[src/rtl/alu_pkg.sv]
//------------------------------------------------------------------------------
// Module   : alu_pkg
// Brief    : Opcode map and arbiter FSM state encoding shared by the ALU arbiter.
// Revision : 1.0
//------------------------------------------------------------------------------
`default_nettype none

package alu_pkg;

  localparam logic [2:0] OP_ADD = 3'b000;
  localparam logic [2:0] OP_SUB = 3'b001;
  localparam logic [2:0] OP_MUL = 3'b010;
  localparam logic [2:0] OP_DIV = 3'b011;
  localparam logic [2:0] OP_AND = 3'b100;
  localparam logic [2:0] OP_OR  = 3'b101;
  localparam logic [2:0] OP_XOR = 3'b110;
  localparam logic [2:0] OP_ROL = 3'b111;

  localparam int CNT_W = 3;

  typedef enum logic [1:0] {
    ST_IDLE = 2'd0,
    ST_EXEC = 2'd1,
    ST_DONE = 2'd2
  } state_e;

endpackage

`default_nettype wire

[src/rtl/alu_top.sv]
//------------------------------------------------------------------------------
// Module   : alu_top
// Brief    : Combinational 4-bit ALU producing a zero-extended 8-bit result.
// Revision : 1.0
//------------------------------------------------------------------------------
`default_nettype none

module alu_top
  import alu_pkg::*;
(
  input  logic [3:0] a_i,
  input  logic [3:0] b_i,
  input  logic [2:0] op_i,
  output logic [7:0] result_o,
  output logic       dz_o
);

  logic [3:0] w_sub;
  logic [3:0] w_rol;

  assign w_sub = a_i - b_i;

  // Rotate A left by B[1:0]
  always_comb begin
    w_rol = a_i;
    case (b_i[1:0])
      2'd1:    w_rol = {a_i[2:0], a_i[3]};
      2'd2:    w_rol = {a_i[1:0], a_i[3:2]};
      2'd3:    w_rol = {a_i[0], a_i[3:1]};
      default: w_rol = a_i;
    endcase
  end

  always_comb begin
    result_o = 8'h00;
    dz_o     = 1'b0;
    case (op_i)
      OP_ADD: result_o = {4'h0, a_i} + {4'h0, b_i};
      OP_SUB: result_o = {4'h0, w_sub};
      OP_MUL: result_o = {4'h0, a_i} * {4'h0, b_i};
      OP_DIV: begin
        if (b_i == 4'h0) begin
          result_o = 8'hFF;
          dz_o     = 1'b1;
        end else begin
          result_o = {4'h0, a_i / b_i};
        end
      end
      OP_AND:  result_o = {4'h0, a_i & b_i};
      OP_OR:   result_o = {4'h0, a_i | b_i};
      OP_XOR:  result_o = {4'h0, a_i ^ b_i};
      OP_ROL:  result_o = {4'h0, w_rol};
      default: result_o = 8'h00;
    endcase
  end

endmodule

`default_nettype wire

[src/rtl/alu_arbiter.sv]
//------------------------------------------------------------------------------
// Module   : alu_arbiter
// Brief    : Round-robin arbiter sharing one ALU between two requesters.
// Revision : 1.0
//------------------------------------------------------------------------------
`default_nettype none

module alu_arbiter
  import alu_pkg::*;
#(
  parameter int MULDIV_LAT = 2
) (
  input  logic       clk,
  input  logic       rst,
  input  logic       req0_valid,
  output logic       req0_ready,
  input  logic [3:0] req0_a,
  input  logic [3:0] req0_b,
  input  logic [2:0] req0_op,
  input  logic       req1_valid,
  output logic       req1_ready,
  input  logic [3:0] req1_a,
  input  logic [3:0] req1_b,
  input  logic [2:0] req1_op,
  output logic       rsp_valid,
  input  logic       rsp_ready,
  output logic [7:0] rsp_result,
  output logic       rsp_id,
  output logic       rsp_dz
);

  localparam logic [CNT_W-1:0] c_md_load = CNT_W'(MULDIV_LAT - 1);

  state_e           state_q, state_d;
  logic [CNT_W-1:0] cnt_q, cnt_d;
  logic [3:0]       a_q, a_d, b_q, b_d;
  logic [2:0]       op_q, op_d;
  logic             id_q, id_d;
  logic             last_q, last_d;
  logic [7:0]       result_q, result_d;
  logic             rsp_id_q, rsp_id_d;
  logic             dz_q, dz_d;

  logic             w_grant_vld;
  logic             w_grant_id;
  logic             w_idle;
  logic             w_hs;
  logic [2:0]       w_sel_op;
  logic [7:0]       w_alu_result;
  logic             w_alu_dz;

  // Contention goes to whoever was not served last; a lone requester always wins
  always_comb begin
    w_grant_vld = req0_valid | req1_valid;
    if (req0_valid && req1_valid) begin
      w_grant_id = ~last_q;
    end else begin
      w_grant_id = req1_valid;
    end
  end

  assign w_idle     = (state_q == ST_IDLE) && !rst;
  assign w_hs       = w_idle && w_grant_vld;
  assign req0_ready = w_hs && !w_grant_id;
  assign req1_ready = w_hs && w_grant_id;
  assign w_sel_op   = w_grant_id ? req1_op : req0_op;

  alu_top u_alu (
    .a_i      (a_q),
    .b_i      (b_q),
    .op_i     (op_q),
    .result_o (w_alu_result),
    .dz_o     (w_alu_dz)
  );

  always_comb begin
    state_d  = state_q;
    cnt_d    = cnt_q;
    a_d      = a_q;
    b_d      = b_q;
    op_d     = op_q;
    id_d     = id_q;
    last_d   = last_q;
    result_d = result_q;
    rsp_id_d = rsp_id_q;
    dz_d     = dz_q;
    case (state_q)
      ST_IDLE: begin
        if (w_hs) begin
          a_d     = w_grant_id ? req1_a : req0_a;
          b_d     = w_grant_id ? req1_b : req0_b;
          op_d    = w_sel_op;
          id_d    = w_grant_id;
          last_d  = w_grant_id;
          cnt_d   = ((w_sel_op == OP_MUL) || (w_sel_op == OP_DIV)) ? c_md_load : '0;
          state_d = ST_EXEC;
        end
      end
      ST_EXEC: begin
        if (cnt_q != '0) begin
          cnt_d = cnt_q - 1'b1;
        end else begin
          result_d = w_alu_result;
          rsp_id_d = id_q;
          dz_d     = w_alu_dz;
          state_d  = ST_DONE;
        end
      end
      ST_DONE: begin
        if (rsp_ready) begin
          state_d = ST_IDLE;
        end
      end
      default: state_d = ST_IDLE;
    endcase
  end

  always_ff @(posedge clk) begin
    if (rst) begin
      state_q  <= ST_IDLE;
      cnt_q    <= '0;
      a_q      <= 4'h0;
      b_q      <= 4'h0;
      op_q     <= OP_ADD;
      id_q     <= 1'b0;
      last_q   <= 1'b1;
      result_q <= 8'h00;
      rsp_id_q <= 1'b0;
      dz_q     <= 1'b0;
    end else begin
      state_q  <= state_d;
      cnt_q    <= cnt_d;
      a_q      <= a_d;
      b_q      <= b_d;
      op_q     <= op_d;
      id_q     <= id_d;
      last_q   <= last_d;
      result_q <= result_d;
      rsp_id_q <= rsp_id_d;
      dz_q     <= dz_d;
    end
  end

  assign rsp_valid  = (state_q == ST_DONE);
  assign rsp_result = result_q;
  assign rsp_id     = rsp_id_q;
  assign rsp_dz     = dz_q;

endmodule

`default_nettype wire

[config.mk]
export PLATFORM = asap7
export DESIGN_NAME = alu_arbiter
export DESIGN_NICKNAME = d
export VERILOG_FILES = /design/src/rtl/alu_pkg.sv /design/src/rtl/alu_top.sv /design/src/rtl/alu_arbiter.sv
export SDC_FILE = /design/constraint.sdc
export NUM_CORES = 1
export LEC_CHECK = 0
export CORE_MARGIN = 1.2
export CORE_UTILIZATION = 64
export CORNER = TC
export DETAILED_ROUTE_END_ITERATION = 16
export DONT_BUFFER_PORTS = 1
export HOLD_SLACK_MARGIN = 6.0
export PLACE_DENSITY = 0.8
export SYNTH_ARGS = -nofsm -noshare
export SYNTH_HDL_FRONTEND = slang
export SYNTH_SLANG_ARGS = --single-unit
[constraint.sdc]
# times in ps, capacitances in fF
create_clock -name clk -period 590 [get_ports clk]
set_input_delay 29.5 -clock clk [delete_from_list [all_inputs] [get_ports clk]]
set_output_delay 29.5 -clock clk [all_outputs]
set_load 5 [all_outputs]
# After elaboration in Yosys (flattened, before gate mapping)
# Index checks and enable logic that the tools add are counted.
classes:
  addsub: 3
  mul: 1
  n_div: 1
  n_eq_ne: 18
  mux: 17
  n_bitwise: 6
  reduce_logical: 17
op_table:
  columns: ["op", "count"]
  rows:
  - ["$pmux W8 S8", 1]
  - ["$eq A3 B2 Y1 const B", 4]
  - ["$eq A3 B3 Y1 const B", 4]
  - ["$pmux W4 S3", 1]
  - ["$mux W3", 3]
  - ["$mul A4 B4 Y8", 1]
  - ["$mux W4", 2]
  - ["$mux W8", 1]
  - ["$eq A2 B2 Y1 const B", 3]
  - ["$mux W2", 3]
  - ["$ne A2 B2 Y1 const B", 3]
  - ["$pmux W2 S3", 1]
  - ["$pmux W3 S2", 1]
  - ["$reduce_and A3 Y1", 2]
  - ["$add A4 B4 Y5", 1]
  - ["$logic_and A1 B1 Y1", 5]
  - ["$and A4 B4 Y4", 1]
  - ["$div A4 B4 Y4", 1]
  - ["$eq A2 B1 Y1 const B", 2]
  - ["$logic_not A4 Y1", 1]
  - ["$mux W1", 4]
  - ["$or A4 B4 Y4", 1]
  - ["$reduce_and A2 Y1", 2]
  - ["$sub A4 B4 Y4", 1]
  - ["other kinds (12)", 14]
word_totals:
  regBits: 28
  inputBits: 27
  out_inout_bits: 13
  wordCells: 73

# Longest topological paths before layout
# Gate-level depths: netlist (run 1).
depth:
  depth_word: 8
  depth_mapped: 15
  depth_no_buf: 13

# Cells and area by module
# From an unflattened synthesis (run 1), not the netlist that was laid out.
unflattened:
  hier_cells: 352
  hier_area_um2: 39.235
modules_own_cells:
  columns: ["mod", "n_inst", "cells_per_inst", "area_per_inst_um2", "seq_area_each_um2"]
  rows:
  - ["alu_top", 1, 191, 19.639, 0.000]
  - ["alu_arbiter", 1, 161, 19.596, 8.165]

# Worst setup path after synthesis (run 1)
# Ideal clock, no wire load.
synth_timing:
  kind: "register to register"
  from: "register b_q[2]"
  to: "register result_q[5] (netlist: rsp_result[5])"
  arrival_ps: 496.0
  required_ps: 569.4
  setup_slack_ps: 73.4
  stages_incl_launch_ff: 14
  path_buffers: 2
  period_less_slack_ps: 516.6
  cell_sequence: "DFFHQNx1 > BUFx3 > BUFx4f > NOR2x1 > XNOR2x2 > XNOR2x2 > FAx1 > FAx1 > INVx1 > FAx1 > FAx1 > OR4x1 > OA211x2 > NOR2x1"
synth_between:
  elab_chain_len: 3
  elab_cells_between_ends: 4
  cone_classes: "1 x mul; 2 x mux; 1 x reduce/logical"
synth_rtl:
  columns: ["item", "line_no", "source"]
  rows:
  - ["start, declared", "alu_arbiter.sv:36", "logic [3:0] a_q, a_d, b_q, b_d;"]
  - ["start signal, assigned", "alu_arbiter.sv:123", "b_q <= 4'h0;"]
  - ["start signal, assigned", "alu_arbiter.sv:134", "b_q <= b_d;"]
  - ["parallel branches: the longest is 2 deep, another holds $mul A4 B4 Y8", null, null]
  - ["$pmux W8 S8 *", "alu_top.sv:37", "case (op_i)"]
  - ["end signal, assigned", "alu_arbiter.sv:138", "result_q <= result_d;"]
  - ["end, declared", "alu_arbiter.sv:40", "logic [7:0] result_q, result_d;"]
# Mark *: on every way between the ends.
# A chain may end at the register's enable or synchronous reset.

# Worst setup path in the final report (run 1)
layout_timing:
  from: "register a_q[0]"
  to: "register result_q[7] (netlist: rsp_result[7])"
layout_between:
  elab_chain_len: 2
layout_rtl:
  columns: ["item", "line_no", "source"]
  rows:
  - ["start, declared", "alu_arbiter.sv:36", null]
  - ["start signal, assigned", "alu_arbiter.sv:122", "a_q <= 4'h0;"]
  - ["start signal, assigned", "alu_arbiter.sv:133", "a_q <= a_d;"]
  - ["$mul A4 B4 Y8", "alu_top.sv:40", "OP_MUL: result_o = {4'h0, a_i} * {4'h0, b_i};"]
  - ["$pmux W8 S8", "alu_top.sv:37", null]
# Every way passes these cells.

==> tab_implementation.tex, run 1 <==
\begin{tabular}{lr}
\hline
Metric & Value \\
\hline
\multicolumn{2}{l}{\textbf{Finish}} \\
Synthesis-to-layout area growth & 0.466\% \\
Sequential Area & roughly 8 um\^{}2 \\
Number of antenna diodes & 0 \\
Fin util & between 60\% and 70\% \\
\# fillers & between 300 and 400 \\
Share of layout cells above drive strength 1 & between 30\% and 40\% \\
Finished Cell Area & just over 40 um\^{}2 \\
Count of placed standard cells in the final layout, fillers left out & approximately 400 \\
Area of the multi-input gates & around 28 um\^{}2 \\
Final layout net count & 378 \\
\multicolumn{2}{l}{\textbf{Timing}} \\
Setup Viol. Count Final & 0 \\
Number of max-slew violations in the final report & 0 \\
Number of hold violations in the final report & 0 \\
Highest achievable clock rate & 1930 MHz \\
Final sum of negative setup slack & 0 ps \\
Slew at the pin with the worst max-slew slack & 141 ps \\
Headroom to the max-slew limit & 55.9\% \\
Final setup skew & between 7 and 8 ps \\
Smallest hold slack & 6.75 ps \\
Final worst path period share & about 90\% \\
RSZ-0062 raised after global routing & no \\
Clock period minus worst slack & $\sim$520 ps \\
\multicolumn{2}{l}{\textbf{Synth}} \\
Cells taking the most area after synthesis & DFFHQNx1 20\%, OA211x2 8.0\%, AND2x2 7.1\% \\
Average cell area after synthesis & 0.115 um\^{}2 \\
Instance count of the mapped netlist & between 300 and 400 \\
Post-synthesis sequential element count & 28 \\
Cell type contributing the most total cell area after synthesis & DFFHQNx1 \\
Netlist area before placement & just over 40 um\^{}2 \\
Net count after synthesis & 392 \\
Share of synthesized area occupied by flip-flops and latches & between 20 and 25\% \\
Distinct cell type count of the synthesized netlist & 39 \\
Area share of the largest cell type after synthesis & around a fifth \\
Total of warnings raised by yosys & 1 \\
\multicolumn{2}{l}{\textbf{Placed design}} \\
Placed instance count & 387 \\
Final HPWL DP & roughly 610 um \\
Final weighted congestion of routability-driven global placement & $\sim$0.6 \\
\# port buffers & 0 \\
Placed inst area & approximately 40 um\^{}2 \\
\multicolumn{2}{l}{\textbf{Detailed routing}} \\
Routed Antenna Nets & 0 \\
Per-cell via count in the routed design & around 7.7 \\
Number of violations reported at the end of detailed-routing iteration 0 & 70 \\
Total length of routed wires & 780 um \\
Wire per inst & between 1.5 and 2 um \\
Number of remaining DRC errors & 0 \\
Pre-Repair DR Iteration Count & 4 \\
Total number of vias & $\sim$3.0k \\
\multicolumn{2}{l}{\textbf{Die}} \\
Number of rows created at floorplan & 28 \\
Starting utilization of the core area & just under 70\% \\
Die Footprint & 108 um\^{}2 \\
Floorplan die width & about 10 um \\
Number of I/O pins & 40 \\
Die extent in y & 10.4 um \\
Placeable core region & 59.6 um\^{}2 \\
\multicolumn{2}{l}{\textbf{CTS}} \\
Number of buffers on the longest clock path & 2 \\
TritonCTS Sinks & 28 \\
Clock latency of the later-clocked register in the worst-skew pair & roughly 55 ps \\
Count of instances resized after the clock tree is built & 0 \\
Clock-pin slew on the worst setup and hold paths & 54 ps \\
Clock root cell & BUFx2 \\
Clock tree from TritonCTS & done \\
Number of buffers added by the clock tree synthesis step & 3 \\
\# Post-CTS Setup Buffers & 0 \\
Count of H-tree levels built during CTS & 1 \\
\multicolumn{2}{l}{\textbf{Global route}} \\
M4 track demand over resource in global routing & approximately 2.6\% \\
Vias in the first global route & 2809 \\
GR peak layer & M2 \\
Total overflow reported by the global router & 0 \\
Largest net degree at the start of global routing & 22 \\
M3 usage & 17.1\% \\
Global Route Usage Sum & about 9\% \\
M2 demand-to-capacity share in global routing & 20.2\% \\
Global-route wire length before repair & about 1300 um \\
\multicolumn{2}{l}{\textbf{Critical path}} \\
Depth of the most critical reg-to-reg path & 13 \\
R2R Path Start & a\_q[0]\$\_SDFFE\_PP0P\_ \\
Crit path launch type & register \\
Endpoint class of the critical path & register \\
Terminus of the critical flop-to-flop path & rsp\_result[7]\$\_SDFFE\_PP0P\_ \\
Critical path data required time & approximately 630 ps \\
Flop-to-flop setup slack & 72 ps \\
Arrival time reported for the critical path endpoint & approximately 560 ps \\
Crit path max fanout & 8 \\
Worst Setup Path Type & reg2reg \\
\multicolumn{2}{l}{\textbf{Power}} \\
Leak Pwr & $\sim$34 nW \\
PD cells & 4610 nW/um\^{}2 \\
Peak supply drop & 1.17 mV \\
\multicolumn{2}{l}{\textbf{Status}} \\
Result of the run & complete, no violations \\
\multicolumn{2}{l}{\textbf{Worst hold path}} \\
HP Class & in2reg \\
Startpoint of the tightest hold check path & rsp\_ready \\
Terminating pin of the worst hold path & state\_q[1]\$\_SDFFE\_PP0P\_ \\
Number of cells on the worst hold path & 4 \\
\multicolumn{2}{l}{\textbf{Run}} \\
Max-cap violations & 0 \\
\hline
\end{tabular}
==> logic make-up after synthesis <==
logic type	count (synthesis)	synth area share (%)
AOI/OAI and AO/OA	90	26.1
xor gates and xnor gates	13	5.16
adders and majority gates	14	6.49
buffers and inverters	71	11.2
DFF	28	20.1
and+or+nand+nor	138	31.0
==> registers in the layout, indices dropped and copies added, names as in the netlist, 2 cells and up <==
signal / cells
state_q: 2
a_q: 4
rsp_result: 8
op_q: 3
b_q: 4
cnt_q: 3
==> report_power, final <==
group | internal (mW) | switching, mW
sequential | 0.0625 | 0.00823
combinational | 0.0433 | 0.0508
clock | 0.00606 | 0.0175
total | 0.112 | 0.0766
==> routing by layer <==
| layer | part of all wire, % | up-vias | routed length, um |
|---|---|---|---|
| M1 | - | 1154 | - |
| M2 | 35 | 1609 | 272 |
| M3 | 48 | 238 | 372 |
| M4 | 14 | 23 | 108 |
| M5 | 3.3 | 0 | 26 |
| M6 | 0 | 0 | 0 |
| M7 | 0 | - | 0 |
==> cells in the final DEF, fill, tap and decap left out, types with 2 or more instances in the layout <==
| master | instances |
|---|---|
| OR4x1 | 8 |
| INVx3 | 2 |
| AOI221x1 | 2 |
| AO21x1 | 17 |
| INVx1 | 37 |
| OAI21x1 | 6 |
| NAND2x1 | 17 |
| INVx2 | 2 |
| OA211x2 | 28 |
| AO32x1 | 3 |
| BUFx3 | 7 |
| OR2x2 | 4 |
| OA31x2 | 2 |
| NOR2x1 | 23 |
| FAx1 | 11 |
| MAJx2 | 3 |
| OR3x1 | 30 |
| AND2x2 | 33 |
| AOI21x1 | 9 |
| XOR2x2 | 2 |
| AO221x1 | 2 |
| OA21x2 | 15 |
| AOI211x1 | 3 |
| NAND2x2 | 2 |
| BUFx2 | 7 |
| DFFHQNx1 | 28 |
| XNOR2x2 | 10 |
| AND3x1 | 10 |
| AND4x1 | 8 |
==> repair_timing <==
| action | in CTS | in global routing |
|---|---|---|
| endpoints found under the hold margin | 10 | 0 |
| hold buffers | 4 | 0 |
| setup endpoints to repair | 0 | 0 |
==> through the flow <==
stage / setup WS [ps] / power [mW]
2_1_floorplan: 73.4 / 0.163
3_3_place_gp: 85.7 / 0.165
3_5_place_dp: 74.9 / 0.166
4_1_cts: 72.2 / 0.188
5_1_grt: 44.8 / 0.195
6_report: 71.6 / 0.188
==> cell usage after synthesis, drive strengths merged <==
cell type	count
AO32	3
OAI21	6
AND3	10
NAND2	19
OA31	2
AOI221	2
MAJ	3
DFFHQN	28
AO21	17
AOI211	3
OA211	28
AOI22	1
BUF	30
INV	41
AND4	8
OA222	1
OR2	4
OR4	8
AND2	34
AOI21	9
FA	11
XOR2	3
XNOR2	10
OR3	30
AO211	1
OA21	15
AO221	2
NAND3	1
NOR2	24
==> final cells by class <==
type,count,share of cell area (%)
tap,56,4.00
clock inverter,1,0.179
inverter,41,4.64
sequential,28,20.0
multi-input combinational,255,68.4
clock buffer,3,0.536
timing repair buffer,11,2.21
==> worst max-delay path by stage <==
stage | cells past startpoint | endpoint | startpoint | slack, ps
2_1_floorplan | 13 | rsp_result[5]$_SDFFE_PP0P_ | b_q[2]$_SDFFE_PP0P_ | 73
3_3_place_gp | 11 | rsp_result[5]$_SDFFE_PP0P_ | a_q[0]$_SDFFE_PP0P_ | 86
3_5_place_dp | 11 | rsp_result[5]$_SDFFE_PP0P_ | a_q[0]$_SDFFE_PP0P_ | 75
4_1_cts | 13 | rsp_result[7]$_SDFFE_PP0P_ | a_q[0]$_SDFFE_PP0P_ | 72
5_1_grt | 11 | rsp_result[5]$_SDFFE_PP0P_ | a_q[0]$_SDFFE_PP0P_ | 45
6_report | 13 | rsp_result[7]$_SDFFE_PP0P_ | a_q[0]$_SDFFE_PP0P_ | 72
==> worst max-delay path, stage by stage, from the launching register on <==
cell	delay (ps)
DFFHQNx1	94
NOR2x1	33
XNOR2x2	36
XNOR2x2	36
FAx1	64
FAx1	38
INVx1	20
FAx1	31
FAx1	48
OA21x2	33
AO21x1	20
AO21x1	20
AO21x1	23
AOI21x1	11
Note: power is estimated with default switching activity, not from simulation.
==> run 2, diff against run 1 <==
==> constraint.sdc (replaced) <==
# times in ps, capacitances in fF
create_clock -name clk -period 590 [get_ports clk]
set_input_delay 118 -clock clk [delete_from_list [all_inputs] [get_ports clk]]
set_output_delay 118 -clock clk [all_outputs]
set_load 5 [all_outputs]
==> run 2 against run 1 <==
Compared with the run above:
- register-to-register slack barely moved
- total power fell by 0.46%
- final cell count decreased by 1.0%
==> tab_implementation.tex, run 2 (same netlist as run 1, synthesis figures left out) <==
\begin{tabular}{lr}
\hline
Metric & Value \\
\hline
\multicolumn{2}{l}{\textbf{Worst hold path}} \\
HP Class & in2reg \\
Terminating pin of the worst hold path & state\_q[1]\$\_SDFFE\_PP0P\_ \\
Startpoint of the tightest hold check path & rst \\
Number of cells on the worst hold path & 1 (-3) \\
\multicolumn{2}{l}{\textbf{Timing}} \\
Number of hold violations in the final report & 0 (unchanged) \\
Headroom to the max-slew limit & 56.5\% (+0.56 points) \\
Final setup skew & 6.73 ps (-1.09 ps) \\
Highest achievable clock rate & 1930 MHz (about the same) \\
Number of max-slew violations in the final report & 0 (unchanged) \\
Clock period minus worst slack & 518 ps (+0.00960 ps) \\
Slew at the pin with the worst max-slew slack & 139 ps (-1.78 ps) \\
Final worst path period share & 87.9\% (about the same) \\
Setup Viol. Count Final & 0 (unchanged) \\
Smallest hold slack & 44.2 ps (+37.4 ps) \\
RSZ-0062 raised after global routing & no \\
Setup WS post-layout & 71.5 ps (-0.00960 ps) \\
Final sum of negative setup slack & 0 ps (unchanged) \\
\multicolumn{2}{l}{\textbf{Placed design}} \\
Placed instance count & 387 (unchanged) \\
Placed inst area & 40.3 um\^{}2 (unchanged) \\
Final weighted congestion of routability-driven global placement & 0.584 (unchanged) \\
\# port buffers & 0 (unchanged) \\
DP Worst Slack & 74.9 ps (unchanged) \\
Final HPWL DP & 614 um (unchanged) \\
\multicolumn{2}{l}{\textbf{Detailed routing}} \\
Per-cell via count in the routed design & 7.74 (+1.1\%) \\
Routed wl M4 & 103 um (-4.6\%) \\
Number of remaining DRC errors & 0 (unchanged) \\
Number of violations reported at the end of detailed-routing iteration 0 & 61 (-13\%) \\
Total length of routed wires & 772 um (-1.0\%) \\
M3 wire len & 366 um (-1.6\%) \\
Wire length on M2 & 275 um (+1.1\%) \\
Routed Antenna Nets & 0 (unchanged) \\
Wire per inst & 1.97 um (about the same) \\
Pre-Repair DR Iteration Count & 4 (unchanged) \\
Total number of vias & 3025 (+0.033\%) \\
\multicolumn{2}{l}{\textbf{Global route}} \\
Global-route wire length before repair & 1260 um (-1.0\%) \\
Total overflow reported by the global router & 0 (unchanged) \\
Largest net degree at the start of global routing & 22 (unchanged) \\
Global Route Usage Sum & 8.65\% (-0.10 points) \\
Vias in the first global route & 2791 (-0.64\%) \\
\multicolumn{2}{l}{\textbf{Critical path}} \\
Worst Setup Path Type & reg2reg \\
Terminus of the critical flop-to-flop path & rsp\_result[5]\$\_SDFFE\_PP0P\_ \\
Endpoint class of the critical path & register \\
Critical path data required time & 635 ps (+3 ps) \\
Crit path launch type & register \\
Flop-to-flop setup slack & 72 ps (about the same) \\
Arrival time reported for the critical path endpoint & 563 ps (+3 ps) \\
R2R Path Start & a\_q[0]\$\_SDFFE\_PP0P\_ \\
Depth of the most critical reg-to-reg path & 11 (-2) \\
Crit path max fanout & 8 (unchanged) \\
\multicolumn{2}{l}{\textbf{CTS}} \\
TritonCTS Sinks & 28 (unchanged) \\
\# Post-CTS Setup Buffers & 0 (unchanged) \\
Post-CTS Hold Buffers & 0 (-4) \\
Clock-pin slew on the worst setup and hold paths & 52 ps (-2 ps) \\
Clock root cell & BUFx2 \\
Count of instances resized after the clock tree is built & 0 (unchanged) \\
Number of buffers added by the clock tree synthesis step & 3 (unchanged) \\
Count of H-tree levels built during CTS & 1 (unchanged) \\
Clock tree from TritonCTS & done \\
Number of buffers on the longest clock path & 2 (unchanged) \\
Clock latency of the later-clocked register in the worst-skew pair & 54 ps (about the same) \\
\multicolumn{2}{l}{\textbf{Finish}} \\
Synthesis-to-layout area growth & -0.251\% \\
Final layout net count & 374 (-1.1\%) \\
Number of antenna diodes & 0 (unchanged) \\
Fin util & 68.0\% (-0.49 points) \\
Share of layout cells above drive strength 1 & 35.2\% (-0.76 points) \\
Count of placed standard cells in the final layout, fillers left out & 391 (-1.0\%) \\
Finished Cell Area & 40.5 um\^{}2 (-0.71\%) \\
Flip-flop count of the largest register after layout & 8 (unchanged) \\
Most common cell after layout, fill and taps aside & INVx1 \\
Top library cells by usage in the layout, fill and taps aside & 37 x INVx1, 33 x AND2x2, 30 x OR3x1 \\
\multicolumn{2}{l}{\textbf{Status}} \\
Result of the run & complete, no violations \\
\multicolumn{2}{l}{\textbf{Power}} \\
Peak supply drop & 1.17 mV (-0.24\%) \\
Leak Pwr & 33.8 nW (-0.93\%) \\
PD cells & 4620 nW/um\^{}2 (+0.26\%) \\
Final Power & 188 uW (-0.46\%) \\
\multicolumn{2}{l}{\textbf{Die}} \\
Number of I/O pins & 40 (unchanged) \\
Floorplan die width & 10.4 um (unchanged) \\
Starting utilization of the core area & 68.2\% (unchanged) \\
Die extent in y & 10.4 um (unchanged) \\
Placeable core region & 59.6 um\^{}2 (unchanged) \\
Die Footprint & 108 um\^{}2 (unchanged) \\
Number of rows created at floorplan & 28 (unchanged) \\
\multicolumn{2}{l}{\textbf{Run}} \\
Max-cap violations & 0 (unchanged) \\
\hline
\end{tabular}
-- run 2: final cells by class --
type	count	area (um^2)
Multi-Input combinational cell	255	27.9
Clock buffer	3	0.219
Inverter	41	1.90
Sequential cell	28	8.16
Tap cell	56	1.63
Timing Repair Buffer	7	0.612
Fill cell	327	19.1
Clock inverter	1	0.0729
-- run 2: worst max-delay path by stage --
stage | startpoint | to | slack (ps) | cells past startpoint
finish | a_q[0]$_SDFFE_PP0P_ | rsp_result[5]$_SDFFE_PP0P_ | 72 | 11
global route | a_q[0]$_SDFFE_PP0P_ | rsp_result[5]$_SDFFE_PP0P_ | 46 | 11
CTS | a_q[0]$_SDFFE_PP0P_ | rsp_result[5]$_SDFFE_PP0P_ | 75 | 11
detailed placement | a_q[0]$_SDFFE_PP0P_ | rsp_result[5]$_SDFFE_PP0P_ | 75 | 11
global placement | a_q[0]$_SDFFE_PP0P_ | rsp_result[5]$_SDFFE_PP0P_ | 86 | 11
floorplan | b_q[2]$_SDFFE_PP0P_ | rsp_result[5]$_SDFFE_PP0P_ | 73 | 13
-- run 2: worst max-delay path, stage by stage (launching register included) --
cell      delay [ps]
DFFHQNx1          94
NOR2x1            33
XNOR2x2           36
XNOR2x2           36
FAx1              60
FAx1              33
INVx1             21
FAx1              25
FAx1              82
OR4x1             39
OA211x2           39
NOR2x1            10
-- run 2: where the power goes --
part | switching (mW) | leakage (nW) | total [mW] | internal (mW)
registers | 0.00824 | 6.27 | 0.0707 | 0.0625
logic | 0.0503 | 27.3 | 0.0932 | 0.0429
clock network | 0.0175 | 0.281 | 0.0236 | 0.00606
total | 0.0760 | 33.8 | 0.188 | 0.111
-- run 2: metal layers --
layer | part of all wire [%] | track usage [%]
M2 | 36 | 19.8
M3 | 47 | 17.0
M4 | 13 | 2.55
M5 | 3.5 | 2.57
M6 | 0 | 0
M7 | 0 | 0
==> run 3, diff against run 2 <==
CORE_ASPECT_RATIO = 0.5   (was not set)
==> run 3 against run 2 <==
Compared with the run above:
- register-to-register slack improved by 7 ps
- sequential power rose by 1%
- via count barely moved
- largest cell class unchanged
==> tab_implementation.tex, run 3 (same netlist as run 1, synthesis figures left out) <==
\begin{tabular}{lr}
\hline
Metric & Value \\
\hline
\multicolumn{2}{l}{\textbf{Critical path}} \\
Delay of the slowest cell on the worst path & 89 ps (-5 ps) \\
Crit path to & rsp\_result[7]\$\_SDFFE\_PP0P\_ \\
Flop-to-flop setup slack & 79 ps (+7 ps) \\
Endpoint class of the critical path & register \\
Depth of the most critical reg-to-reg path & 13 (+2) \\
Critical path data required time & 639 ps (+4 ps) \\
Worst path buffer plus inverter count & 1 (unchanged) \\
Worst-path cell chain & NOR2x1, XNOR2x2, XNOR2x2, FAx1, FAx1, INVx1, FAx1, FAx1, OA21x2, AO21x1, AO21x1, AO21x1, AOI21x1 \\
Setup crit start & a\_q[0]\$\_SDFFE\_PP0P\_ \\
Crit path launch type & register \\
Critical Path Stages & 13 (+2) \\
Master of the slowest instance on the critical path & DFFHQNx1 \\
Terminus of the critical flop-to-flop path & rsp\_result[7]\$\_SDFFE\_PP0P\_ \\
Critical path's top delay family & adder cells \\
Crit path max fanout & 8 (unchanged) \\
R2R Path Start & a\_q[0]\$\_SDFFE\_PP0P\_ \\
Worst Setup Path Type & reg2reg \\
Most used cell, CP & FAx1 \\
Arrival time reported for the critical path endpoint & 560 ps (-4 ps) \\
\multicolumn{2}{l}{\textbf{Power}} \\
Register share of total power & 37.2\% (-0.5 points) \\
Leak Pwr & 34.0 nW (+0.45\%) \\
Net switching component of the power & 77.2 uW (+1.5\%) \\
Peak supply drop & 2.43 mV (+110\%) \\
Combinational Power Share & 48.2\% (-1.5 points) \\
PD cells & 4800 nW/um\^{}2 (+3.8\%) \\
Proportion of total power due to net switching & 40.0\% (-0.53 points) \\
Clock power frac & 14.6\% (+2.0 points) \\
Cell internal pwr & 116 uW (+3.7\%) \\
\multicolumn{2}{l}{\textbf{Detailed routing}} \\
Routed Antenna Nets & 0 (unchanged) \\
Wire length on M2 & 299 um (+8.7\%) \\
Routed wl M4 & 143 um (+39\%) \\
Number of violations reported at the end of detailed-routing iteration 0 & 77 (+26\%) \\
Total length of routed wires & 832 um (+7.8\%) \\
Total number of vias & 3028 (+0.099\%) \\
M3 wire len & 379 um (+3.6\%) \\
Top metal layer carrying routed signals & M5 \\
Pre-Repair DR Iteration Count & 4 (unchanged) \\
Wire per inst & 2.22 um (+12\%) \\
Per-cell via count in the routed design & 8.07 (+4.4\%) \\
Number of remaining DRC errors & 0 (unchanged) \\
\multicolumn{2}{l}{\textbf{Finish}} \\
\# fillers & 324 (-0.92\%) \\
Flip-flop count of the largest register after layout & 8 (unchanged) \\
Most common cell after layout, fill and taps aside & INVx1 \\
Number of antenna diodes & 0 (unchanged) \\
Top library cells by usage in the layout, fill and taps aside & 37 x INVx1, 33 x AND2x2, 30 x OR3x1 \\
Finished Cell Area & 40.2 um\^{}2 (-0.93\%) \\
Final layout net count & 374 (unchanged) \\
Sequential Area & 8.16 um\^{}2 (unchanged) \\
Synthesis-to-layout area growth & -1.18\% \\
Area of the multi-input gates & 27.9 um\^{}2 (unchanged) \\
Share of layout cells above drive strength 1 & 35.2\% (unchanged) \\
\multicolumn{2}{l}{\textbf{Worst hold path}} \\
Startpoint of the tightest hold check path & rst \\
HP Class & in2reg \\
\multicolumn{2}{l}{\textbf{CTS}} \\
TritonCTS Sinks & 28 (unchanged) \\
Clock-pin slew on the worst setup and hold paths & 33 ps (-19 ps) \\
Clock tree from TritonCTS & done \\
Clock latency of the later-clocked register in the worst-skew pair & 58 ps (+4 ps) \\
\# Post-CTS Setup Buffers & 0 (unchanged) \\
Number of buffers added by the clock tree synthesis step & 3 (unchanged) \\
Number of buffers on the longest clock path & 2 (unchanged) \\
Count of H-tree levels built during CTS & 1 (unchanged) \\
Count of instances resized after the clock tree is built & 0 (unchanged) \\
Clock root cell & BUFx4 \\
Post-CTS Hold Buffers & 0 (unchanged) \\
\multicolumn{2}{l}{\textbf{Die}} \\
Die Footprint & 110 um\^{}2 (+2.2\%) \\
Number of rows created at floorplan & 20 (-29\%) \\
Placeable core region & 60.4 um\^{}2 (+1.3\%) \\
Die extent in y & 8.04 um (-23\%) \\
Number of I/O pins & 40 (unchanged) \\
Floorplan die width & 13.7 um (+32\%) \\
Starting utilization of the core area & 67.3\% (-0.86 points) \\
\multicolumn{2}{l}{\textbf{Timing}} \\
Setup Viol. Count Final & 0 (unchanged) \\
Highest achievable clock rate & 1960 MHz (+1.4\%) \\
RSZ-0062 raised after global routing & no \\
Final worst path period share & 86.6\% (-1.2 points) \\
Slew at the pin with the worst max-slew slack & 145 ps (+5.34 ps) \\
Final setup skew & 4.53 ps (-2.21 ps) \\
Number of hold violations in the final report & 0 (unchanged) \\
Final sum of negative setup slack & 0 ps (unchanged) \\
Headroom to the max-slew limit & 54.8\% (-1.7 points) \\
Number of max-slew violations in the final report & 0 (unchanged) \\
Clock period minus worst slack & 511 ps (-7.35 ps) \\
\multicolumn{2}{l}{\textbf{Placed design}} \\
Final weighted congestion of routability-driven global placement & 0.608 (+4.1\%) \\
Placed inst area & 39.8 um\^{}2 (-1.2\%) \\
\# port buffers & 0 (unchanged) \\
Final HPWL DP & 657 um (+6.9\%) \\
\multicolumn{2}{l}{\textbf{Global route}} \\
Largest net degree at the start of global routing & 22 (unchanged) \\
Global Route Usage Sum & 9.45\% (+0.80 points) \\
Vias in the first global route & 2794 (+0.11\%) \\
Total overflow reported by the global router & 0 (unchanged) \\
Global-route wire length before repair & 1380 um (+9.2\%) \\
\multicolumn{2}{l}{\textbf{Run}} \\
Max-cap violations & 0 (unchanged) \\
\multicolumn{2}{l}{\textbf{Status}} \\
Result of the run & complete, no violations \\
\hline
\end{tabular}
run 3: how the worst min path moves through the flow:
stage,slack (ps),endpoint,depth (start not counted)
finish,49,cnt_q[1]$_SDFFE_PP0P_,1
global route,48,state_q[1]$_SDFFE_PP0P_,1
CTS,50,state_q[1]$_SDFFE_PP0P_,1
detailed placement,61,rsp_result[1]$_SDFFE_PP0P_,1
global placement,60,cnt_q[2]$_SDFFE_PP0P_,2
floorplan,59,cnt_q[2]$_SDFFE_PP0P_,2
run 3: layout make-up:
cell class,instances,area share (%)
Clock buffer,3,0.762
Clock inverter,1,0.181
Inverter,41,4.72
Multi-Input combinational cell,255,69.6
Sequential cell,28,20.3
Tap cell,40,2.90
Timing Repair Buffer,7,1.52
run 3: layer usage:
layer / up-vias / GRT usage (%)
M1: 1147 / -
M2: 1586 / 23.2
M3: 271 / 17.4
M4: 24 / 4.97
M5: 0 / 0.715
M6: 0 / 0
M7: - / 0
run 3: power groups by stage:
| stage | registers (mW) | clock network [mW] | logic (mW) |
|---|---|---|---|
| 3_5_place_dp | 0.0739 | 0 | 0.0925 |
| 6_report | 0.0716 | 0.0282 | 0.0929 |
| 5_1_grt | 0.0721 | 0.0299 | 0.0973 |
| 3_3_place_gp | 0.0737 | 0 | 0.0915 |
| 4_1_cts | 0.0714 | 0.0284 | 0.0927 |
| 2_1_floorplan | 0.0680 | 0 | 0.0949 |
run 3: through the flow:
stage / hold slack [ps] / util (%) / setup slack [ps] / total power [mW] / std cells
2_1_floorplan: 58.8 / - / 73.4 / 0.163 / 354
3_3_place_gp: 60.2 / 65.9 / 84.6 / 0.165 / 371
3_5_place_dp: 60.9 / 65.9 / 76.2 / 0.166 / 371
4_1_cts: 49.7 / 66.5 / 79.0 / 0.192 / 375
5_1_grt: 48.3 / 66.5 / 57.4 / 0.199 / 375
6_report: 49.4 / 66.5 / 78.9 / 0.193 / 375
